[src/rtl/riscv_pkg.sv]
// Shared types and constants for the fetch-side PC sequencing logic.
package riscv_pkg;

  // Fetch sequencer states.
  typedef enum logic [1:0] {
    BOOT  = 2'd0,
    RUN   = 2'd1,
    FLUSH = 2'd2,
    TRAP  = 2'd3
  } pc_state_t;

  // Size of one instruction in bytes; sequential fetch steps by this amount.
  localparam int unsigned INSTR_BYTES = 4;

  // Conditional-branch funct3 encodings, shared with the comparator and decoder.
  localparam logic [2:0] BEQ  = 3'b000;
  localparam logic [2:0] BNE  = 3'b001;
  localparam logic [2:0] BLT  = 3'b100;
  localparam logic [2:0] BGE  = 3'b101;
  localparam logic [2:0] BLTU = 3'b110;
  localparam logic [2:0] BGEU = 3'b111;

  // Value loaded into the flush counter on a redirect: the counter reaches
  // zero on the last cycle that flush is asserted.
  function automatic logic [2:0] flush_load(input int unsigned cycles);
    return 3'(cycles - 1);
  endfunction

endpackage

[src/rtl/pc_sequencer_branch_target.sv]
// Combinational redirect-target adder with misalignment detection.
module branch_target
  import riscv_pkg::*;
#(
  parameter int unsigned n = 32
) (
  input  logic         is_jalr,
  input  logic [n-1:0] pc,
  input  logic [n-1:0] imm,
  input  logic [n-1:0] rs1,
  output logic [n-1:0] target,
  output logic         misaligned
);

  logic [n-1:0] base;
  logic [n-1:0] sum;

  // JALR adds to rs1 and clears bit 0; branches and JAL are PC-relative.
  // A target with bit 1 set is not on an instruction boundary.
  always_comb begin
    base       = is_jalr ? rs1 : pc;
    sum        = base + imm;
    target     = is_jalr ? (sum & ~n'(1)) : sum;
    misaligned = target[1];
  end

endmodule

[src/rtl/pc_sequencer.sv]
// Fetch program counter owner: sequential fetch, branch/jump redirect with
// a fixed-length IF/ID flush, and misaligned-target trapping.
module pc_sequencer
  import riscv_pkg::*;
#(
  parameter int unsigned  n            = 32,
  parameter logic [n-1:0] RESET_PC     = '0,
  parameter int unsigned  FLUSH_CYCLES = 2
) (
  input  logic         clk,
  input  logic         reset,
  input  logic         stall,
  input  logic         imem_ready,
  input  logic         ex_valid,
  input  logic         ex_is_branch,
  input  logic         ex_is_jal,
  input  logic         ex_is_jalr,
  input  logic         brnch,
  input  logic [n-1:0] ex_pc,
  input  logic [n-1:0] ex_imm,
  input  logic [n-1:0] ex_rs1,
  input  logic [n-1:0] trap_vec,
  input  logic         trap_ack,
  output logic [n-1:0] fetch_pc,
  output logic         fetch_req,
  output logic         flush,
  output logic         trap_valid,
  output logic [n-1:0] trap_addr,
  output logic [31:0]  taken_cnt
);

  localparam logic [n-1:0] STEP       = n'(INSTR_BYTES);
  localparam logic [2:0]   FLUSH_INIT = flush_load(FLUSH_CYCLES);
  // With a single flush cycle there is nothing to count, so skip FLUSH.
  localparam pc_state_t    POST_REDIR = (FLUSH_CYCLES == 1) ? RUN : FLUSH;

  pc_state_t    state_q, state_d;
  logic [n-1:0] fetch_pc_q, fetch_pc_d;
  logic         fetch_req_q, fetch_req_d;
  logic         flush_q, flush_d;
  logic         trap_valid_q, trap_valid_d;
  logic [n-1:0] trap_addr_q, trap_addr_d;
  logic [31:0]  taken_cnt_q, taken_cnt_d;
  logic [2:0]   flush_cnt_q, flush_cnt_d;

  logic [n-1:0] target;
  logic         misaligned;
  logic         taken;
  logic         advance;

  branch_target #(
    .n (n)
  ) u_target (
    .is_jalr    (ex_is_jalr),
    .pc         (ex_pc),
    .imm        (ex_imm),
    .rs1        (ex_rs1),
    .target     (target),
    .misaligned (misaligned)
  );

  // Redirect qualification and sequential-advance enable.
  always_comb begin
    taken   = ex_valid & ~stall & ~flush_q &
              ((ex_is_branch & brnch) | ex_is_jal | ex_is_jalr);
    advance = imem_ready & ~stall;
  end

  // Next-state and next-output computation for the fetch sequencer.
  always_comb begin
    state_d      = state_q;
    fetch_pc_d   = fetch_pc_q;
    fetch_req_d  = fetch_req_q;
    flush_d      = flush_q;
    trap_valid_d = trap_valid_q;
    trap_addr_d  = trap_addr_q;
    taken_cnt_d  = taken_cnt_q;
    flush_cnt_d  = flush_cnt_q;

    case (state_q)
      BOOT: begin
        fetch_req_d = 1'b1;
        state_d     = RUN;
      end

      RUN: begin
        flush_d = 1'b0;
        if (taken) begin
          if (misaligned) begin
            fetch_req_d  = 1'b0;
            trap_valid_d = 1'b1;
            trap_addr_d  = target;
            state_d      = TRAP;
          end else begin
            fetch_pc_d  = target;
            flush_d     = 1'b1;
            taken_cnt_d = taken_cnt_q + 32'd1;
            flush_cnt_d = FLUSH_INIT;
            state_d     = POST_REDIR;
          end
        end else if (fetch_req_q && advance) begin
          fetch_pc_d = fetch_pc_q + STEP;
        end
      end

      FLUSH: begin
        fetch_req_d = 1'b1;
        if (advance) begin
          fetch_pc_d = fetch_pc_q + STEP;
        end
        if (flush_cnt_q == 3'd0) begin
          flush_d = 1'b0;
          state_d = RUN;
        end else begin
          flush_cnt_d = flush_cnt_q - 3'd1;
        end
      end

      TRAP: begin
        fetch_req_d = 1'b0;
        if (trap_ack) begin
          fetch_pc_d   = trap_vec & ~n'(3);
          trap_valid_d = 1'b0;
          fetch_req_d  = 1'b1;
          flush_d      = 1'b1;
          flush_cnt_d  = FLUSH_INIT;
          state_d      = POST_REDIR;
        end
      end

      default: begin
        state_d = BOOT;
      end
    endcase
  end

  // State and output registers; reset overrides every other update.
  always_ff @(posedge clk) begin
    if (reset) begin
      state_q      <= BOOT;
      fetch_pc_q   <= RESET_PC;
      fetch_req_q  <= 1'b0;
      flush_q      <= 1'b0;
      trap_valid_q <= 1'b0;
      trap_addr_q  <= '0;
      taken_cnt_q  <= '0;
      flush_cnt_q  <= '0;
    end else begin
      state_q      <= state_d;
      fetch_pc_q   <= fetch_pc_d;
      fetch_req_q  <= fetch_req_d;
      flush_q      <= flush_d;
      trap_valid_q <= trap_valid_d;
      trap_addr_q  <= trap_addr_d;
      taken_cnt_q  <= taken_cnt_d;
      flush_cnt_q  <= flush_cnt_d;
    end
  end

  assign fetch_pc   = fetch_pc_q;
  assign fetch_req  = fetch_req_q;
  assign flush      = flush_q;
  assign trap_valid = trap_valid_q;
  assign trap_addr  = trap_addr_q;
  assign taken_cnt  = taken_cnt_q;

endmodule

[config.mk]
export PLATFORM = ihp-sg13g2
export DESIGN_NAME = pc_sequencer
export DESIGN_NICKNAME = d
export VERILOG_FILES = /design/src/rtl/riscv_pkg.sv /design/src/rtl/pc_sequencer_branch_target.sv /design/src/rtl/pc_sequencer.sv
export SDC_FILE = /design/constraint.sdc
export NUM_CORES = 1
export LEC_CHECK = 0
export BUFFER_PORTS_ARGS = -buffer_cell sg13g2_buf_2
export CAP_MARGIN = 0
export CORE_UTILIZATION = 40
export DETAILED_ROUTE_END_ITERATION = 10
export PLACE_DENSITY = 0.67
export SYNTH_ARGS = -nofsm -noshare
export SYNTH_HDL_FRONTEND = slang
export SYNTH_SLANG_ARGS = --single-unit
[constraint.sdc]
create_clock -name clk -period 4.8 [get_ports clk]
set_clock_uncertainty 0.2 [all_clocks]
set_input_delay 0.96 -clock clk [delete_from_list [all_inputs] [get_ports clk]]
set_output_delay 0.96 -clock clk [all_outputs]
set_load 0.01 [all_outputs]
==> results of run 1 <==
registers in the layout (all words and copies together) (netlist names):
| register | count |
|---|---|
| taken_cnt | 32 |
| trap_addr | 32 |
| fetch_pc | 31 |
| flush_cnt_q | 3 |
| state_q | 2 |
| fetch_req | 1 |
| flush | 1 |
| trap_valid | 1 |
kinds of logic after synthesis:
kind of cell	synth area share
AO/OA/AOI/OAI	0.173
multiplexers	0.0419
XOR/XNOR	0.0996
other	0.00102
AND/OR/NAND/NOR	0.270
buffers and inverters	0.0620
flip-flops	0.353
through the flow:
| stage | total power [mW] | worst slack (ps) | utilization | cells | instance area (µm²) |
|---|---|---|---|---|---|
| final | 2.39 | 934 | 0.507 | 1380 | 17700 |
| after global routing | 2.49 | 664 | 0.507 | 1380 | 17700 |
| after CTS | 2.41 | 951 | 0.507 | 1380 | 17700 |
| after detailed placement | 1.63 | 622 | 0.484 | 1354 | 16900 |
| after global placement | 1.62 | 685 | 0.484 | 1354 | 16900 |
| after floorplan | 1.49 | 1440 | - | 1147 | 15000 |
where the power goes:
part           total, mW  switching [mW]  internal (mW)
Clock              0.774           0.269          0.505
Combinational      0.399           0.239          0.160
Sequential          1.22          0.0206           1.20
cell usage after synthesis, types with 2 or more instances:
cell type	number	area, µm²
a21o_1	18	229
a21oi_1	92	835
a21oi_2	2	29.0
a221oi_1	31	450
a22oi_1	19	206
and2_1	22	200
and3_1	10	127
and4_1	9	131
buf_1	74	537
buf_2	3	27.2
buf_4	2	29.0
buf_8	2	47.2
dfrbpq_1	103	5050
inv_1	45	245
mux2_1	33	599
nand2_1	112	813
nand2b_1	12	109
nand3_1	42	381
nand3b_1	7	88.9
nand4_1	22	240
nor2_1	113	820
nor2b_1	12	109
nor3_1	43	390
nor4_1	9	98.0
nor4_2	3	65.3
o21ai_1	79	717
or2_1	16	145
or3_1	5	63.5
or4_1	3	43.5
xnor2_1	76	1100
xor2_1	22	319
worst reg2reg max path: stages (launching register included):
cell      delay (ps)
dfrbpq_1         240
nor2b_1          180
nand4_1          180
nor4_2           170
nand4_1          200
nor4_2           160
nand4_1          430
nor4_2           280
and4_1           270
nand4_1          220
or3_1            190
a21oi_2           70
how the worst max path moves through the flow:
stage,start,to,slack [ps],cells after the start
final,ex_is_jalr,taken_cnt[31]$_SDFFE_PP0P_,930,14
after global routing,ex_is_jalr,taken_cnt[31]$_SDFFE_PP0P_,660,14
after CTS,ex_is_jalr,taken_cnt[31]$_SDFFE_PP0P_,950,14
after detailed placement,ex_is_jalr,trap_addr[28]$_SDFFE_PP0P_,620,14
after global placement,ex_is_jalr,taken_cnt[31]$_SDFFE_PP0P_,680,14
after floorplan,ex_is_jalr,taken_cnt[31]$_SDFFE_PP0P_,1440,15
area by class of cell:
cell class / count / area, µm² / share of cell area
clock buffers: 17 / 749 / 0.0423
multi-input cells: 814 / 8340 / 0.471
tie cells: 104 / 755 / 0.0426
clock inverters: 9 / 49.0 / 0.00277
flip-flops and latches: 103 / 5050 / 0.285
repair buffers: 288 / 2510 / 0.142
inverters: 45 / 245 / 0.0138
layer usage:
metal	track usage	vias up	part of all wire
Metal4	0.00182	0	0.022
Metal1	-	4245	-
Metal2	0.228	3640	0.52
Metal5	0	-	0
Metal3	0.156	145	0.46
==> flow_metrics.tcl, run 1 <==
set metrics [dict create \
    outcome "complete, but fails checks" \
    violations "max-fanout violations" \
    ys_ff_latch 103 \
    hold_path.class "flop to flop" \
    finalMaxSlewViolations 0 \
    max-vdd-ir-drop_mv 2.01 \
    syn_avg_cell_area_um2 13.7 \
    grt_pass1_vias 8103 \
    critPathTopFamily "simple AND/OR/NAND/NOR gates" \
    setup_viol 0 \
    cts_tree "built" \
    route.metal4.wl_um 790 \
    holdCritStartpoint "trap_addr[1]$_SDFFE_PP0P_" \
    crit_slowest_cell "nand4_1" \
    clkTransAtPathRegs_ps 30 \
    ios 237 \
    die_area_um2 50200 \
    rsz0062_at_grt "no" \
    wl_per_cell_um 26.4 \
    wl_metal2_um 18900 \
    syn_to_final_growth_pct 23.9 \
    grtUsageTotal 0.0945 \
    die_w_um 224 \
    required_ps 4780 \
    arrival_ps 3850 \
    grt_first_pass_wirelength_um 55500 \
    grt-ovfl-total 0 \
    relSlewSlack 0.808 \
    period_share 0.806 \
    final.min_clock_period_ps 3870 \
    clock_latency_ps 300 \
    initial_utilization 0.409 \
    worstMarginPinSlew_ps 482 \
    drt-initial-drc-count 466 \
    ys.flop_type "dfrbpq_1" \
    syn-instance-count 1045 \
    synth_cell_types 35 \
    drive_above_1_share 0.187 \
    final_cell_mix "buf_2 (234), nor2_1 (113), nand2_1 (112)" \
    hold_buffers 0 \
    critPathMaxFanout 7 \
    holdWs_ps 93.6 \
    ys_seq_area_frac 0.353 \
    grt_start_max_net_pins 17 \
    final_common_cell "buf_2" \
    nNetsFinal 1511 \
    whs_endpoint "trap_addr[1]$_SDFFE_PP0P_" \
    n_fill_cell 2131 \
    netlist_area_um2 14300 \
    wirelength_um 36400 \
    postRouteAntennaNets 0 \
    fmax_ghz 0.259 \
    rows 49 \
    route.metal3.wl_um 16700 \
    worstHoldPathCells 2 \
    cts_inserted_buffers 17 \
    htree_levels 4 \
    maxCapViolCount 0 \
    power_leakage_nw 1150 \
    ff2ff_path_depth 11 \
    antenna_found_initial 0 \
    root_buffer "buf_8" \
    finalHoldViolations 0 \
    tap_cells 0 \
    drv_fanout 1 \
    core-area_um2 34900 \
    cts_num_sinks 103 \
    reg2reg_setup_slack_ps 1900 \
    p_per_area_nw_per_um2 135 \
    regToRegEndpoint "taken_cnt[31]$_SDFFE_PP0P_" \
    drt_pass1_iterations 4 \
    ys_warn_count 1 \
    drc 0 \
    die_h_um 224 \
    clock_path_buffers 2 \
    path_class "input pin to flop" \
    globalplace.congestion 0.561 \
    post-cts-setup-buffers 0 \
    final.setup.tns_ps 0 \
    io_buffers 233 \
    vias 8030 \
    avgViaCountPerCell 5.82 \
    critPathCaptureType "flop" \
    slowest_delay_ps 430 \
    post_cts_resize_count 0 \
    antenna_cells 0 \
    regToRegStartpoint "state_q[0]$_SDFFE_PP0P_" \
    path_cells "buf_2 -> buf_1 -> mux2_1 -> xor2_1 -> xnor2_1 -> nor4_2 -> nand4_1 -> nor4_2 -> nand4_1 -> nor4_2 -> and4_1 -> nand4_1 -> or3_1 -> a21oi_2" \
    cp_num_buf_inv 2 \
    hpwl_um 30200 \
    cp-start-kind "input pin" \
]
No activity file was read; power rests on OpenSTA's default activity.
==> inputs of run 2 (changes only) <==
==> constraint.sdc (replaced) <==
create_clock -name clk -period 3.86 [get_ports clk]
set_clock_uncertainty 0.2 [all_clocks]
set_input_delay 0.772 -clock clk [delete_from_list [all_inputs] [get_ports clk]]
set_output_delay 0.772 -clock clk [all_outputs]
set_load 0.01 [all_outputs]
==> run 2 against run 1 <==
Effect of this change:
- the flow still finishes with violations (max-fanout violations)
- clock power increased by 23%
- sequential share of layout area decreased by 0.17 points
- total power increased by 24%
- worst hold slack improved by 2.1 ps
- largest power group unchanged
==> flow_metrics.tcl, run 2 (synthesis gave the netlist of run 1 again) <==
set metrics [dict create \
    drt-initial-drc-count 362 \
    setup_viol 0 \
    avgViaCountPerCell 5.74 \
    clkTransAtPathRegs_ps 30 \
    clock_latency_ps 300 \
    required_ps 3840 \
    grt-ovfl-total 0 \
    power.total_mw 2.97 \
    holdWs_ps 95.7 \
    wl_metal2_um 18500 \
    placed_area_um2 17000 \
    outcome "complete, but fails checks" \
    tap_cells 0 \
    finalInstanceArea_um2 17800 \
    antenna_cells 0 \
    drive_above_1_share 0.187 \
    htree_levels 4 \
    route.metal3.wl_um 16900 \
    grt_pass1_vias 8157 \
    rsz0062_at_grt "no" \
    die_h_um 224 \
    syn_to_final_growth_pct 24.6 \
    wl_per_cell_um 26.0 \
    finalMaxSlewViolations 0 \
    die_w_um 224 \
    antenna_found_initial 0 \
    rows 49 \
    path_class "input pin to flop" \
    finalHoldViolations 0 \
    seqCellArea_um2 5050 \
    drt_pass1_iterations 4 \
    drv_fanout 1 \
    final_cell_mix "buf_2 (235), nor2_1 (113), nand2_1 (112)" \
    wirelength_um 36200 \
    fin_util 0.510 \
    post_cts_resize_count 0 \
    ios 237 \
    multi_input_area_um2 8340 \
    max-vdd-ir-drop_mv 3.71 \
    critPathMaxFanout 7 \
    postRouteAntennaNets 0 \
    critPathCaptureType "flop" \
    globalplace.congestion 0.573 \
    period_share 0.899 \
    grt_start_max_net_pins 17 \
    arrival_ps 3450 \
    final.min_clock_period_ps 3470 \
    final.setup.tns_ps 0 \
    maxCapViolCount 0 \
    initial_utilization 0.409 \
    io_buffers 233 \
    fmax_ghz 0.288 \
    nNetsFinal 1523 \
    p_per_area_nw_per_um2 167 \
    layout_setup_ws_ps 390 \
    drc 0 \
    violations "max-fanout violations" \
    relSlewSlack 0.825 \
    cts_inserted_buffers 17 \
    clock_path_buffers 2 \
    final_common_cell "buf_2" \
    grtUsageTotal 0.0943 \
    hold_path.class "flop to flop" \
    cts_num_sinks 103 \
    root_buffer "buf_8" \
    die_area_um2 50200 \
    grt_first_pass_wirelength_um 55300 \
    hold_buffers 0 \
    hpwl_um 30200 \
    core-area_um2 34900 \
    worstMarginPinSlew_ps 438 \
    n_fill_cell 2144 \
    cp-start-kind "input pin" \
    pre_cts_ws_ps 44.2 \
    cts_tree "built" \
    vias 7997 \
    dp_cells 1366 \
    power_leakage_nw 1140 \
    fin_cells 1392 \
    post-cts-setup-buffers 0 \
    route.metal4.wl_um 803 \
]
==> run 2: cell types whose count changed in the layout (fill, tap and decap cells not counted), sizes merged <==
cell  change
buf      +12
==> run 2: where the power goes <==
group          internal (mW)  switching (mW)
logic                  0.202           0.296
registers               1.49          0.0255
clock network          0.628           0.323
==> run 2: cell type report <==
class                   count  area share
clock buffers              17      0.0421
clock inverters             9     0.00275
inverters                  45      0.0138
multi-input cells         814       0.468
flip-flops and latches    103       0.283
tie cells                 104      0.0424
repair buffers            300       0.147
==> run 2: critical path, cell delays in order <==
cell	delay, ps
buf_2	140
buf_1	190
buf_1	220
mux2_1	280
xnor2_1	150
nor4_1	240
nand2_1	150
nand4_1	80
nand3_1	140
a221oi_1	350
a221oi_1	260
a221oi_1	220
xnor2_1	140
nor2_1	50
nor3_1	70
==> run 2: worst paths after layout <==
path                                                   end  cells after the start  slack, ps                      start
worst max-delay path            trap_addr[28]$_SDFFE_PP0P_                     15        390                 ex_is_jalr
worst min-delay path             trap_addr[1]$_SDFFE_PP0P_                      2        100  trap_addr[1]$_SDFFE_PP0P_
worst max register to register  taken_cnt[31]$_SDFFE_PP0P_                     11       1120    state_q[0]$_SDFFE_PP0P_
worst min register to register   trap_addr[1]$_SDFFE_PP0P_                      2        100  trap_addr[1]$_SDFFE_PP0P_
==> run 2: routing by layer <==
layer / vias up / track usage / share of wire
Metal5: - / 0 / 0.00017
Metal4: 2 / 0.00121 / 0.022
Metal3: 113 / 0.158 / 0.47
Metal2: 3607 / 0.224 / 0.51
Metal1: 4275 / - / -
==> inputs of run 3 (changes only) <==
--- a/config.mk
+++ b/config.mk
@@ -5,11 +5,14 @@
 export SDC_FILE = /design/constraint.sdc
 export NUM_CORES = 1
 export LEC_CHECK = 0
+export ABC_AREA = 1
 export BUFFER_PORTS_ARGS = -buffer_cell sg13g2_buf_2
 export CAP_MARGIN = 0
-export CORE_UTILIZATION = 40
+export CELL_PAD_IN_SITES_DETAIL_PLACEMENT = 0
+export CELL_PAD_IN_SITES_GLOBAL_PLACEMENT = 2
+export CORE_UTILIZATION = 32
 export DETAILED_ROUTE_END_ITERATION = 10
-export PLACE_DENSITY = 0.67
+export PLACE_DENSITY = 0.86
 export SYNTH_ARGS = -nofsm -noshare
 export SYNTH_HDL_FRONTEND = slang
 export SYNTH_SLANG_ARGS = --single-unit
==> run 3 against run 2 <==
Effect of this change:
- the flow still finishes with violations (max-fanout violations)
- critical path depth is 17 higher
- design area is 7.9% lower
- register-to-register slack worse by 690 ps
- count of clock-buffer cells in the layout stayed put
- critical endpoint is now taken_cnt[28]$_SDFFE_PP0P_
- cell count is 5.9% lower
- critical path type unchanged
- sequential power is 3% higher
- non-clock buffer count is 5 lower
==> flow_metrics.tcl, run 3 <==
set metrics [dict create \
    synth_top_area_cell "dfrbpq_1" \
    root_buffer "buf_8" \
    cts_num_sinks 103 \
    hpwl_um 26400 \
    ios 237 \
    crit_slowest_cell "nor4_2" \
    clock_path_buffers 2 \
    worstMarginPinSlew_ps 418 \
    period_share 0.942 \
    cts_inserted_buffers 17 \
    vias 6773 \
    ys_seq_area_frac 0.396 \
    grt_pass1_vias 7228 \
    tap_cells 0 \
    grt_first_pass_wirelength_um 47400 \
    relSlewSlack 0.833 \
    netlist_area_um2 12700 \
    nNetsFinal 1441 \
    drc 0 \
    final.min_clock_period_ps 3640 \
    fin_cells 1310 \
    drive_above_1_share 0.244 \
    wl_per_cell_um 23.8 \
    critPathCaptureType "flop" \
    final_common_cell "buf_2" \
    grt_start_max_net_pins 17 \
    die_area_um2 55000 \
    fmax_ghz 0.275 \
    initial_utilization 0.325 \
    violations "max-fanout violations" \
    io_buffers 233 \
    n_fill_cell 2567 \
    maxCapViolCount 0 \
    power_leakage_nw 1480 \
    syn-instance-count 926 \
    critPathMaxFanout 4 \
    yosysMostFrequentCell "inv_1" \
    outcome "complete, but fails checks" \
    finalHoldViolations 0 \
    grt-ovfl-total 0 \
    finalMaxSlewViolations 0 \
    drt-initial-drc-count 305 \
    final_cell_mix "buf_2 (234), inv_1 (132), nand2_1 (121)" \
    globalplace.congestion 0.550 \
    hold_path.class "flop to flop" \
    final.setup.tns_ps 0 \
    arrival_ps 3600 \
    max-vdd-ir-drop_mv 3.22 \
    ys_warn_count 1 \
    setup_viol 0 \
    htree_levels 4 \
    cts_tree "built" \
    slowest_delay_ps 180 \
    synth_area_leaders "dfrbpq_1 (40%), nand2_1 (6.9%), a21oi_1 (5.8%), a221oi_1 (5.7%), inv_1 (5.3%)" \
    clock_latency_ps 300 \
    syn_avg_cell_area_um2 13.8 \
    wirelength_um 31200 \
    cp-start-kind "input pin" \
    ys.flop_type "dfrbpq_1" \
    rows 52 \
    antenna_found_initial 0 \
    reg2reg_setup_slack_ps 430 \
    dp_cells 1280 \
    avgViaCountPerCell 5.17 \
    seqCellArea_um2 5050 \
    die_w_um 235 \
    required_ps 3830 \
    die_h_um 235 \
    postRouteAntennaNets 0 \
    ys_ff_latch 103 \
    clkTransAtPathRegs_ps 30 \
    rsz0062_at_grt "yes" \
    synth_cell_types 37 \
    path_class "input pin to flop" \
    synthTopCellsByCount "inv_1 (123), nand2_1 (121), dfrbpq_1 (103)" \
    drt_pass1_iterations 4 \
    core-area_um2 39200 \
    cp_common_cell "nand2_2" \
    multi_input_area_um2 6490 \
    grtUsageTotal 0.0750 \
    drv_fanout 1 \
    syn_to_final_growth_pct 28.8 \
    antenna_cells 0 \
    p_per_area_nw_per_um2 186 \
    synth_top_area_frac 0.396 \
]
[run 3: cells by family (layout without fill, tap and decap cells)]
group,count (synthesis),count (layout),synth area share
and+or+nand+nor,404,404,0.272
AOI/OAI and AO/OA,183,183,0.153
buffers and inverters,168,450,0.0937
DFF,103,103,0.396
xor gates and xnor gates,36,36,0.0410
muxes,30,30,0.0427
other,2,104,0.00114
[run 3: cell type report]
type                       count  area share
multi-input combinational    653       0.395
clock inverter                 9     0.00299
tie                          104      0.0460
timing repair buffer         295       0.158
inverter                     129      0.0444
sequential                   103       0.308
clock buffer                  17      0.0457
[run 3: what timing repair did]
item                                   in CTS  in global routing
setup endpoints to repair                   0                  3
endpoints found under the hold margin       0                  0
hold buffers                                0                  0
setup buffers                               0                  4
resized for setup                           0                  2
[run 3: power breakdown]
| part | total [mW] | internal [mW] | switching [mW] |
|---|---|---|---|
| Clock | 0.956 | 0.627 | 0.327 |
| Combinational | 0.521 | 0.228 | 0.293 |
| Sequential | 1.57 | 1.54 | 0.0326 |
[run 3: metal layers]
layer	routed length [µm]	vias to the layer above	GRT usage
Metal5	0	-	0
Metal4	880	0	0
Metal3	14200	68	0.126
Metal2	16100	2913	0.179
Metal1	-	3792	-
[run 3: worst paths after layout]
check / start / end / cells past startpoint
setup / recovery: ex_is_jalr / taken_cnt[28]$_SDFFE_PP0P_ / 32
hold reg to reg: flush_cnt_q[2]$_SDFFE_PP0P_ / flush_cnt_q[2]$_SDFFE_PP0P_ / 1
setup reg to reg: fetch_pc[2]$_SDFFE_PP0P_ / fetch_pc[31]$_SDFFE_PP0P_ / 39
hold / removal: flush_cnt_q[2]$_SDFFE_PP0P_ / flush_cnt_q[2]$_SDFFE_PP0P_ / 1
[run 3: per-stage QoR]
step	total power, mW	util	setup WS (ps)	cell area, µm²	hold WS (ps)
detailed placement	2.11	0.398	-83.4	15600	80.1
finish	3.05	0.419	225	16400	84.0
global route	3.19	0.419	-31.3	16400	108
global placement	2.11	0.398	-14.3	15600	78.3
CTS	3.08	0.418	195	16400	89.1
floorplan	1.93	-	269	13500	64.1
[run 3: worst max-delay path: cells and delay by family]
kind | cells | cell delay (ps)
buffers and inverters | 1 | 100
AND/OR/NAND/NOR | 31 | 2730
